`src/rtl/ladder_ctrl.sv`:
```
// ladder_ctrl: sequencer for the constant-time Montgomery-ladder scalar
// multiplication. A latched scalar is walked MSB-first. Each bit issues one
// ADD and then one DBL to the shared point unit. The whole run opens with a
// single INIT that loads R0 with the identity and R1 with P.
//
// The op count, op order and cycle timing do not depend on the scalar value.
// The scalar bit only changes o_op_sel, which tells the point unit which
// register to write.
//
// Ports:
//   i_clk, i_rst      clock; synchronous active-high reset
//   i_start           start request, accepted only while o_idle=1
//   i_scalar          scalar M, sampled on the accepted start cycle
//   o_idle            high while idle
//   o_finished        one-cycle pulse when the ladder completes
//   o_op_valid        op request to the point unit
//   i_op_ready        point unit accepts the op (valid & ready)
//   o_op_code         0=INIT, 1=ADD, 2=DBL (3 is never issued)
//   o_op_sel          current scalar bit b (forced to 0 for INIT)
//   i_op_done         one-cycle pulse: the accepted op has been written back
//   o_bit_idx         index of the bit being processed
module ladder_ctrl #(
  parameter int SCALAR_W = 256,
  parameter int IDX_W    = 8    // 2**IDX_W must be >= SCALAR_W
) (
  input  logic                i_clk,
  input  logic                i_rst,
  input  logic                i_start,
  input  logic [SCALAR_W-1:0] i_scalar,
  output logic                o_idle,
  output logic                o_finished,
  output logic                o_op_valid,
  input  logic                i_op_ready,
  output logic [1:0]          o_op_code,
  output logic                o_op_sel,
  input  logic                i_op_done,
  output logic [IDX_W-1:0]    o_bit_idx
);

  typedef enum logic [2:0] {
    S_IDLE,
    S_INIT_REQ,
    S_INIT_WAIT,
    S_ADD_REQ,
    S_ADD_WAIT,
    S_DBL_REQ,
    S_DBL_WAIT,
    S_DONE
  } state_t;

  localparam logic [1:0]       OP_INIT = 2'd0;
  localparam logic [1:0]       OP_ADD  = 2'd1;
  localparam logic [1:0]       OP_DBL  = 2'd2;
  localparam logic [IDX_W-1:0] IDX_TOP = IDX_W'(SCALAR_W - 1);

  state_t              state_q, state_d;
  logic [SCALAR_W-1:0] scalar_q, scalar_d;
  logic [IDX_W-1:0]    idx_q, idx_d;

  // Next values for the registered outputs.
  logic             idle_d, finished_d, op_valid_d, op_sel_d;
  logic [1:0]       op_code_d;
  logic [IDX_W-1:0] bit_idx_d;

  // State register. The outputs are registered here as well.
  always_ff @(posedge i_clk) begin
    if (i_rst) begin
      state_q    <= S_IDLE;
      scalar_q   <= '0;
      idx_q      <= IDX_TOP;
      o_idle     <= 1'b1;
      o_finished <= 1'b0;
      o_op_valid <= 1'b0;
      o_op_code  <= OP_INIT;
      o_op_sel   <= 1'b0;
      o_bit_idx  <= '0;
    end else begin
      state_q    <= state_d;
      scalar_q   <= scalar_d;
      idx_q      <= idx_d;
      o_idle     <= idle_d;
      o_finished <= finished_d;
      o_op_valid <= op_valid_d;
      o_op_code  <= op_code_d;
      o_op_sel   <= op_sel_d;
      o_bit_idx  <= bit_idx_d;
    end
  end

  // Next-state logic.
  // i_op_ready is looked at only in REQ states, and i_op_done only in WAIT
  // states. A done pulse that lands in a REQ state, or in the cycle the op is
  // accepted, therefore cannot advance the sequence.
  always_comb begin
    state_d  = state_q;
    scalar_d = scalar_q;
    idx_d    = idx_q;
    unique case (state_q)
      S_IDLE: begin
        if (i_start) begin
          scalar_d = i_scalar;
          idx_d    = IDX_TOP;
          state_d  = S_INIT_REQ;
        end
      end
      S_INIT_REQ:  if (i_op_ready) state_d = S_INIT_WAIT;
      S_INIT_WAIT: if (i_op_done)  state_d = S_ADD_REQ;
      S_ADD_REQ:   if (i_op_ready) state_d = S_ADD_WAIT;
      S_ADD_WAIT:  if (i_op_done)  state_d = S_DBL_REQ;
      S_DBL_REQ:   if (i_op_ready) state_d = S_DBL_WAIT;
      S_DBL_WAIT: begin
        if (i_op_done) begin
          if (idx_q == '0) begin
            state_d = S_DONE;
          end else begin
            idx_d   = idx_q - IDX_W'(1);
            state_d = S_ADD_REQ;
          end
        end
      end
      S_DONE: begin
        // i_start is not looked at here. The next run can start once
        // o_idle is high.
        idx_d   = IDX_TOP;
        state_d = S_IDLE;
      end
      default: state_d = S_IDLE;
    endcase
  end

  // Output logic.
  // The outputs are decoded from the next state, so each registered output
  // lines up with the state it describes. While a REQ state is stalled, its
  // inputs do not change, so valid, code, sel and idx stay stable.
  always_comb begin
    idle_d     = (state_d == S_IDLE);
    finished_d = (state_d == S_DONE);
    op_valid_d = 1'b0;
    op_code_d  = OP_INIT;
    op_sel_d   = 1'b0;
    bit_idx_d  = idx_d;
    unique case (state_d)
      S_INIT_REQ: begin
        op_valid_d = 1'b1;
        op_code_d  = OP_INIT;
      end
      S_ADD_REQ: begin
        op_valid_d = 1'b1;
        op_code_d  = OP_ADD;
        op_sel_d   = scalar_d[idx_d];
      end
      S_DBL_REQ: begin
        op_valid_d = 1'b1;
        op_code_d  = OP_DBL;
        op_sel_d   = scalar_d[idx_d];
      end
      default: ;
    endcase
  end

endmodule

```
`config.mk`:
```
export PLATFORM = ihp-sg13g2
export DESIGN_NAME = ladder_ctrl
export DESIGN_NICKNAME = d
export VERILOG_FILES = /design/src/rtl/ladder_ctrl.sv
export SDC_FILE = /design/constraint.sdc
export NUM_CORES = 1
export LEC_CHECK = 0
export BUFFER_PORTS_ARGS = -buffer_cell sg13g2_buf_2
export CORE_UTILIZATION = 45
export DETAILED_ROUTE_END_ITERATION = 12
export GPL_TIMING_DRIVEN = 0
export MAX_ROUTING_LAYER = Metal4
export PLACE_DENSITY = 0.77
export RECOVER_POWER = 50
export SLEW_MARGIN = 0
export SYNTH_ARGS = -nofsm -noshare
export SYNTH_HDL_FRONTEND = slang
export SYNTH_SLANG_ARGS = --single-unit
```
`constraint.sdc`:
```
create_clock -name i_clk -period 2.85 [get_ports i_clk]
set_input_delay 0.7125 -clock i_clk [delete_from_list [all_inputs] [get_ports i_clk]]
set_output_delay 0.7125 -clock i_clk [all_outputs]
set_load 0.1 [all_outputs]
```
==> results of run 1 <==
-- layer usage --
metal   vias to the layer above  routed length (um)  global-route usage  share of wire
Metal1                     7265                   -                   -              -
Metal2                     6981               37400               0.316           0.46
Metal3                      771               36200               0.212           0.45
Metal4                        0                7200             0.00892          0.089
Metal5                        -                   0                   -              0
-- worst min-delay path, cell delays in order, from the launching register on --
cell and delay (ns):
dfrbpq_1 0.17, nand2_1 0.04, a21oi_1 0.05
-- per-stage QoR --
stage	cell area, sq um	util	setup slack [ns]
global placement	31600	0.534	-0.0502
finish	34900	0.590	-0.00264
detailed placement	32600	0.550	-1.24
floorplan	29100	-	0.593
CTS	34800	0.587	0.000622
global route	34900	0.590	-0.00538
-- how the worst max path moves through the flow --
stage                              startpoint                  endpoint  slack, ns  cells past startpoint
after floorplan                     i_op_done       o_op_sel$_SDFF_PP0_       0.59                     13
after global placement              i_op_done       o_op_sel$_SDFF_PP0_      -0.05                     14
after detailed placement            i_op_done       o_op_sel$_SDFF_PP0_      -1.24                     19
after CTS                 idx_q[3]$_SDFF_PP1_       o_op_sel$_SDFF_PP0_     0.0006                     17
after global routing                  i_start  scalar_q[126]$_SDFF_PP0_     -0.005                     17
final                                 i_start       o_op_sel$_SDFF_PP0_     -0.003                     15
-- area by class of cell --
type,instances,area (sq um),share of cell area
sequential,281,13800,0.394
inverter,18,98.0,0.00280
buffer,145,1470,0.0420
clock inverter,1,5.44,0.000156
clock buffer,50,2070,0.0593
multi-input combinational,1289,11800,0.337
timing repair buffer,409,3700,0.106
tie,281,2040,0.0584
-- repair_timing --
action                     4_1_cts  5_1_grt
resized for setup               35       48
pin swaps                        4        9
setup buffers                    1        1
setup endpoints to repair      251      174
-- cell usage in the layout, fill, tap and decap left out, types with 6 or more instances in the layout --
master    instances
nor3_1           23
buf_4            24
buf_2           335
and3_1            9
nor2b_1           7
mux4_1           11
nor2_1           53
a22oi_1          18
buf_16           44
a21o_1            6
mux2_1           64
tiehi           281
buf_1           177
inv_1            19
buf_8            24
nor4_1           11
a21oi_1         297
a221oi_1         13
nand3b_1          7
or2_1             7
and2_1            6
nand4_1          22
o21ai_1          54
dfrbpq_1        277
nand3_1          28
nand2_1         602
nand2b_1         24
-- registers in the layout (all words and copies together), names as in the netlist --
name and count:
o_finished 1, o_op_code 2, state_q 3, o_op_valid 1
o_bit_idx 8, o_op_sel 1, scalar_q 256, o_idle 1
idx_q 8
-- Yosys cell counts, types with 9 or more instances --
cell	instances
mux4_1	11
nand2_1	603
dfrbpq_1	281
nor2_1	54
buf_4	15
a21oi_1	297
a221oi_1	13
a22oi_1	18
o21ai_1	54
buf_1	76
nand4_1	22
inv_1	18
buf_8	12
nor3_1	23
nor4_1	12
nand3_1	28
mux2_1	64
nand2b_1	24
buf_2	41
and3_1	9
-- kinds of logic (layout without fill, tap and decap cells) --
family                    count (synthesis)  in the layout  synth area share
and+or+nand+nor                         823            823             0.240
AOI/OAI and AO/OA                       389            389             0.135
DFF                                     281            281             0.508
buffers and inverters                   163            623            0.0578
muxes                                    75             75            0.0583
xor gates and xnor gates                  2              2           0.00107
other                                     1            281          0.000268
-- power by group through the flow --
| stage | registers, W | logic, W | clock network [W] |
|---|---|---|---|
| 2_1_floorplan | 0.00578 | 0.000535 | 0 |
| 4_1_cts | 0.00574 | 0.000983 | 0.00353 |
| 5_1_grt | 0.00575 | 0.00111 | 0.00367 |
| 3_5_place_dp | 0.00578 | 0.000973 | 0 |
| 6_report | 0.00574 | 0.00102 | 0.00354 |
| 3_3_place_gp | 0.00577 | 0.000885 | 0 |
==> out/results.ini, run 1 <==
[status]
outcome=finished, violations left
violations=setup timing

[drt]
postRouteAntennaNets=0
wirelength_um=80800
firstDrtPassIters=5
routedWlPerCell_um=32.7
route.detailed.drc=0
dr_total_vias=15017
drt-initial-drc-count=1282
vias_per_cell=6.07

[placement]
place.gp.congestion=0.702
dp_cells=2419
port_buffers=273
dp_hpwl_um=66100

[job]
maxCapViolCount=0

[floorplan]
fp-row-count=64
nWellTaps=0
die_area_sq_um=78600
die_h_um=280
fp.dieW_um=280
io_pins=275
core-area_sq_um=59200
initial_core_util=0.458

[clock_network]
cts_tree=done
cts_max_level=3
cts.sinks=281
cts_max_path_buffers=3
cts_buffers=45
clock_latency_ns=0.31
hold_buffers=0
root_buffer=buf_8
clkTransAtPathRegs_ns=0.03

[power]
switching_power_w=0.00194
seqPwrFrac=0.558
total_power_w=0.0103
p_comb_frac=0.099
internal_power_w=0.00836
p_leak_nw=1720
sw_frac_of_total=0.188
vdd_drop_max_mv=9.62
clkPwrFrac=0.343
cellPowerDensity_nw_per_um2=295

[synth]
syn-cell-area_sq_um=27100
yosys.area.top_type=dfrbpq_1
synthFlopType=dfrbpq_1
syn_inst=1734
ys_seq_area_frac=0.508
ys_types=37
synth_top_cell_area_share=0.508
synth.area.top_cells=dfrbpq_1, nand2_1, a21oi_1, mux2_1, buf_1
ys_ff_latch=281
yosysWarningCount=1
synth.avg_cell_area_sq_um=15.6

[timing]
post-route-period-util=1.00
fin_ws_ns=-0.00264
tightest_slew_ns=0.541
skew_ns=0.00726
setup_violations=1
slew_violations=0
setup_tns_ns=-0.00264
post-route-min-period_ns=2.85
maxSlewHeadroom=0.784
whs_ns=0.295
final-hold-violation-count=0
grt_setup_unrepaired=yes
max_freq_ghz=0.351
drv_fanout=0

[setup_path]
slowest_delay_ns=0.35
r2r-start=idx_q[5]$_SDFF_PP1_
cp-end-kind=register
r2r_slack_ns=0.05
cpMaxStageDelayCell=buf_1
path_delay_family=buffers and inverters
path_cells=buf_2 -> nand2b_1 -> nor2_1 -> buf_2 -> buf_1 -> buf_2 -> buf_1 -> buf_1 -> nand2_1 -> nand2_1 -> a221oi_1 -> o21ai_1 -> a221oi_1 -> a22oi_1 -> or3_1
cp.required_ns=3.04
startpoint_type=primary input
criticalPathCategory=in2reg
reg2reg_to=o_op_sel$_SDFF_PP0_
rr_worst_depth=17
worst-path-buf-inv=6
cp.arrival_ns=3.04
cp_max_fo=8

[final_layout]
nFillCells=3194
diodes=0
drive_gt1_frac=0.180
final_cells=2474
fin_nets=2731
area_delta_synth_final_pct=28.9

[global_routing]
track_usage=0.182
grt_max_degree=11
overflow=0
antenna_found_initial=0
grt_pass1_vias=14930
grt_pass1_wl_um=115000

[hold_path]
holdPathStages=2
holdPathEnd=scalar_q[15]$_SDFF_PP0_
min_from=scalar_q[15]$_SDFF_PP0_
holdCritPathClass=reg2reg

Note: power is estimated with default switching activity, not from simulation.
==> inputs of run 2 (changes only) <==
--- a/config.mk
+++ b/config.mk
@@ -9,7 +9,6 @@
 export CORE_UTILIZATION = 45
 export DETAILED_ROUTE_END_ITERATION = 12
 export GPL_TIMING_DRIVEN = 0
-export MAX_ROUTING_LAYER = Metal4
 export PLACE_DENSITY = 0.77
 export RECOVER_POWER = 50
 export SLEW_MARGIN = 0
==> out/results.ini, run 2 (same netlist as run 1, synthesis figures left out) <==
[drt]
vias_per_cell=6.06
route.detailed.drc=0
routed-wl-metal4_um=7230
dr_total_vias=14997
routedWlPerCell_um=32.7
postRouteAntennaNets=0
wirelength_um=80800
wl_metal2_um=37500
firstDrtPassIters=5
drt-initial-drc-count=1200
wl_metal3_um=35200

[setup_path]
cp.arrival_ns=3.02
criticalPathCategory=in2reg
cp.required_ns=3.03
cp_max_fo=8
startpoint_type=primary input
cp-end-kind=register

[clock_network]
clock_latency_ns=0.31
cts_buffers=45
cts_max_level=3
clkTransAtPathRegs_ns=0.03
cts.sinks=281
cts_max_path_buffers=3
hold_buffers=0
root_buffer=buf_8
cts_tree=done

[power]
p_comb_frac=0.099
p_leak_nw=1720
switching_power_w=0.00193
total_power_w=0.0103
clkPwrFrac=0.343
internal_power_w=0.00836
seqPwrFrac=0.558
cellPowerDensity_nw_per_um2=295
sw_frac_of_total=0.187
vdd_drop_max_mv=9.63

[timing]
tightest_slew_ns=0.528
maxSlewHeadroom=0.789
slew_violations=0
fin_ws_ns=0.0115
post-route-min-period_ns=2.84
post-route-period-util=0.996
skew_ns=0.00712
max_freq_ghz=0.352
final-hold-violation-count=0
setup_tns_ns=0
setup_violations=0
drv_fanout=0
grt_setup_unrepaired=yes

[floorplan]
fp-row-count=64
io_pins=275
nWellTaps=0
core-area_sq_um=59200
die_area_sq_um=78600
initial_core_util=0.458
fp.dieW_um=280
die_h_um=280

[final_layout]
largest_reg_flops=256
drive_gt1_frac=0.177
diodes=0
seq_area_sq_um=13800
layout_common_cells=nand2_1, buf_2, a21oi_1, tiehi, dfrbpq_1
largest_registers=scalar_q: 256 flops, idx_q: 8 flops, o_bit_idx: 8 flops
regMostFlops=scalar_q
final_cell_area_sq_um=34900
final_common_cell=nand2_1
fin_nets=2731
area_delta_synth_final_pct=28.8
nFillCells=3197
multi_input_area_sq_um=11800

[global_routing]
grt_pass1_vias=14786
track_usage=0.131
antenna_found_initial=0
grt_pass1_wl_um=115000
grt_max_degree=11
overflow=0

[placement]
dp_hpwl_um=66100
place.gp.congestion=0.559
dpl_cell_area_sq_um=32600
port_buffers=273
dpl_worst_slack_ns=-1.24

[job]
maxCapViolCount=0

[hold_path]
holdCritPathClass=reg2reg

[status]
outcome=finished clean

## run 2: power by group through the flow
stage | Combinational [W] | Sequential, W | Clock (W)
finish | 0.00101 | 0.00574 | 0.00353
global route | 0.00111 | 0.00575 | 0.00366
CTS | 0.000983 | 0.00574 | 0.00353
detailed placement | 0.000973 | 0.00578 | 0
global placement | 0.000885 | 0.00577 | 0
floorplan | 0.000535 | 0.00578 | 0
## run 2: final timing paths
check / startpoint / end / slack [ns] / depth (start not counted)
worst min register to register: scalar_q[15]$_SDFF_PP0_ / scalar_q[15]$_SDFF_PP0_ / 0.29 / 2
worst min-delay path: scalar_q[15]$_SDFF_PP0_ / scalar_q[15]$_SDFF_PP0_ / 0.29 / 2
worst max register to register: idx_q[5]$_SDFF_PP1_ / o_op_sel$_SDFF_PP0_ / 0.05 / 16
worst max-delay path: i_op_done / o_op_sel$_SDFF_PP0_ / 0.01 / 16
## run 2: layout make-up
class                      count  area share
buffer                       145      0.0420
sequential                   281       0.395
inverter                      18     0.00281
clock inverter                 1    0.000156
timing repair buffer         409       0.106
multi-input combinational   1289       0.337
tie                          281      0.0584
clock buffer                  50      0.0594
## run 2: timing repair
action | 4_1_cts | 5_1_grt
endpoints found under the setup margin | 251 | 174
resized for setup | 35 | 41
setup buffers | 1 | 1
pin swaps | 4 | 8
## run 2: routing by layer
metal	share of wire	track usage	vias to the layer above
Metal5	0.011	0.000886	-
Metal4	0.090	0.0153	73
Metal3	0.44	0.211	807
Metal2	0.46	0.309	6851
Metal1	-	-	7266
## run 2: metrics by stage
step | util | std cells | hold slack, ns
final | 0.589 | 2474 | 0.295
after global routing | 0.589 | 2474 | 0.308
after CTS | 0.587 | 2471 | 0.294
after detailed placement | 0.550 | 2419 | 0.286
after global placement | 0.534 | 2287 | 0.285
after floorplan | - | 2014 | 0.275
## run 2: worst max-delay path, stage by stage
cell      delay, ns
buf_2          0.09
nand2b_1       0.07
buf_8          0.09
nor2_1         0.05
a221oi_1       0.37
buf_1          0.22
buf_16         0.11
buf_8          0.08
buf_8          0.09
buf_8          0.09
buf_2          0.18
mux4_1         0.29
o21ai_1        0.11
nand4_1        0.17
and4_1         0.16
or3_1          0.15
==> inputs of run 3 (changes only) <==
--- a/config.mk
+++ b/config.mk
@@ -9,7 +9,7 @@
 export CORE_UTILIZATION = 45
 export DETAILED_ROUTE_END_ITERATION = 12
 export GPL_TIMING_DRIVEN = 0
-export PLACE_DENSITY = 0.77
+export PLACE_DENSITY = 0.67
 export RECOVER_POWER = 50
 export SLEW_MARGIN = 0
 export SYNTH_ARGS = -nofsm -noshare
==> out/results.ini, run 3 (same netlist as run 1, synthesis figures left out) <==
[clock_network]
cts.sinks=281
hold_buffers=0
cts_tree=done
cts_max_level=3
clock_latency_ns=0.31
cts_max_path_buffers=3
root_buffer=buf_8
clkTransAtPathRegs_ns=0.03
cts_buffers=45

[final_layout]
layout_common_cells=nand2_1, buf_2, a21oi_1, tiehi, dfrbpq_1
multi_input_area_sq_um=11800
diodes=0
fin_nets=2733
largest_registers=scalar_q: 256 flops, idx_q: 8 flops, o_bit_idx: 8 flops
regMostFlops=scalar_q
area_delta_synth_final_pct=28.7
final_common_cell=nand2_1
largest_reg_flops=256
nFillCells=3315
final_cells=2476
seq_area_sq_um=13800
drive_gt1_frac=0.177

[floorplan]
die_h_um=280
initial_core_util=0.458
die_area_sq_um=78600
io_pins=275
fp.dieW_um=280
nWellTaps=0
fp-row-count=64
core-area_sq_um=59200

[placement]
place.gp.congestion=0.549
port_buffers=273
dp_hpwl_um=66000
dp_cells=2420

[setup_path]
cpMaxStageDelayCell=a221oi_1
worst-path-buf-inv=6
cp.arrival_ns=3.04
cp.required_ns=3.03
startpoint_type=primary input
slowest_delay_ns=0.34
cp-end-kind=register
cp_max_fo=8
criticalPathCategory=in2reg
path_delay_family=simple AND/OR/NAND/NOR gates
path_cells=buf_2 -> nand2b_1 -> buf_4 -> nor2_1 -> a221oi_1 -> buf_4 -> buf_8 -> buf_8 -> buf_2 -> nand2_1 -> nor2_1 -> a221oi_1 -> nand3b_1 -> nand4_1 -> a22oi_1 -> or3_1

[global_routing]
grt_pass1_vias=14684
overflow=0
track_usage=0.132
grt_max_degree=11
antenna_found_initial=0
grt_pass1_wl_um=115000

[timing]
max_freq_ghz=0.349
grt_setup_unrepaired=yes
slew_violations=0
skew_ns=0.00859
fin_ws_ns=-0.0165
post-route-period-util=1.01
setup_violations=1
whs_ns=0.294
maxSlewHeadroom=0.758
drv_fanout=0
tightest_slew_ns=0.606
final-hold-violation-count=0
post-route-min-period_ns=2.87

[drt]
vias_per_cell=5.89
postRouteAntennaNets=0
route.detailed.drc=0
wirelength_um=81000
drt-initial-drc-count=1053
firstDrtPassIters=5
dr_total_vias=14585
routedWlPerCell_um=32.7

[hold_path]
holdCritPathClass=reg2reg

[power]
cellPowerDensity_nw_per_um2=295
total_power_w=0.0103
vdd_drop_max_mv=14.7
p_leak_nw=1690

[status]
violations=setup timing
outcome=finished, violations left

[job]
maxCapViolCount=0

-- run 3: changes by cell type in the layout (fill, tap and decap cells not counted) --
cell | previous run | this run
dfrbpq_1 | 277 | 279
buf_8 | 24 | 26
buf_4 | 23 | 25
dfrbpq_2 | 4 | 2
buf_16 | 44 | 42
-- run 3: report_power, final --
group	total [W]	internal, W	switching [W]
clock	0.00354	0.00231	0.00123
combinational	0.00102	0.000388	0.000629
sequential	0.00574	0.00565	0.0000862
total	0.0103	0.00836	0.00194
-- run 3: per-layer routing --
metal,global-route usage,share of wire,wire [um],vias up
Metal4,0.0123,0.074,6020,19
Metal1,-,-,-,7281
Metal2,0.312,0.48,38600,6631
Metal3,0.215,0.45,36200,654
Metal5,0,0.0016,133,-
-- run 3: worst paths after layout --
kind                                 start                  endpoint  slack [ns]  cells after the start
hold reg to reg   scalar_q[114]$_SDFF_PP0_  scalar_q[114]$_SDFF_PP0_        0.29                      2
setup / recovery                 i_op_done       o_op_sel$_SDFF_PP0_       -0.02                     16
setup reg to reg       idx_q[3]$_SDFF_PP1_       o_op_sel$_SDFF_PP0_        0.02                     16
hold / removal    scalar_q[114]$_SDFF_PP0_  scalar_q[114]$_SDFF_PP0_        0.29                      2
-- run 3: tightest hold or removal path, cell delays in order, from the launching register on --
cell,delay [ns]
dfrbpq_1,0.17
nand2_1,0.04
a21oi_1,0.05
-- run 3: through the flow --
stage / worst slack (ns) / utilization / TNS, ns / cell area [sq um]
floorplan: 0.593 / - / 0 / 29100
global placement: -0.114 / 0.534 / -0.114 / 31600
detailed placement: -1.36 / 0.550 / -216.22 / 32600
CTS: 0.00277 / 0.588 / 0 / 34800
global route: -0.0560 / 0.589 / -0.0560 / 34900
finish: -0.0165 / 0.589 / -0.0165 / 34900
-- run 3: layout make-up --
cell class                 count  share of cell area
sequential                   281               0.395
clock buffer                  50              0.0594
inverter                      18             0.00281
timing repair buffer         411               0.105
multi-input combinational   1289               0.337
clock inverter                 1            0.000156
buffer                       145              0.0423
tie                          281              0.0585
-- run 3: what timing repair did --
| action | in CTS | in global routing |
|---|---|---|
| setup buffers | 2 | 2 |
| pin swaps | 5 | 10 |
| resized for setup | 42 | 26 |
| setup endpoints to repair | 251 | 169 |
| cloned | 0 | 0 |
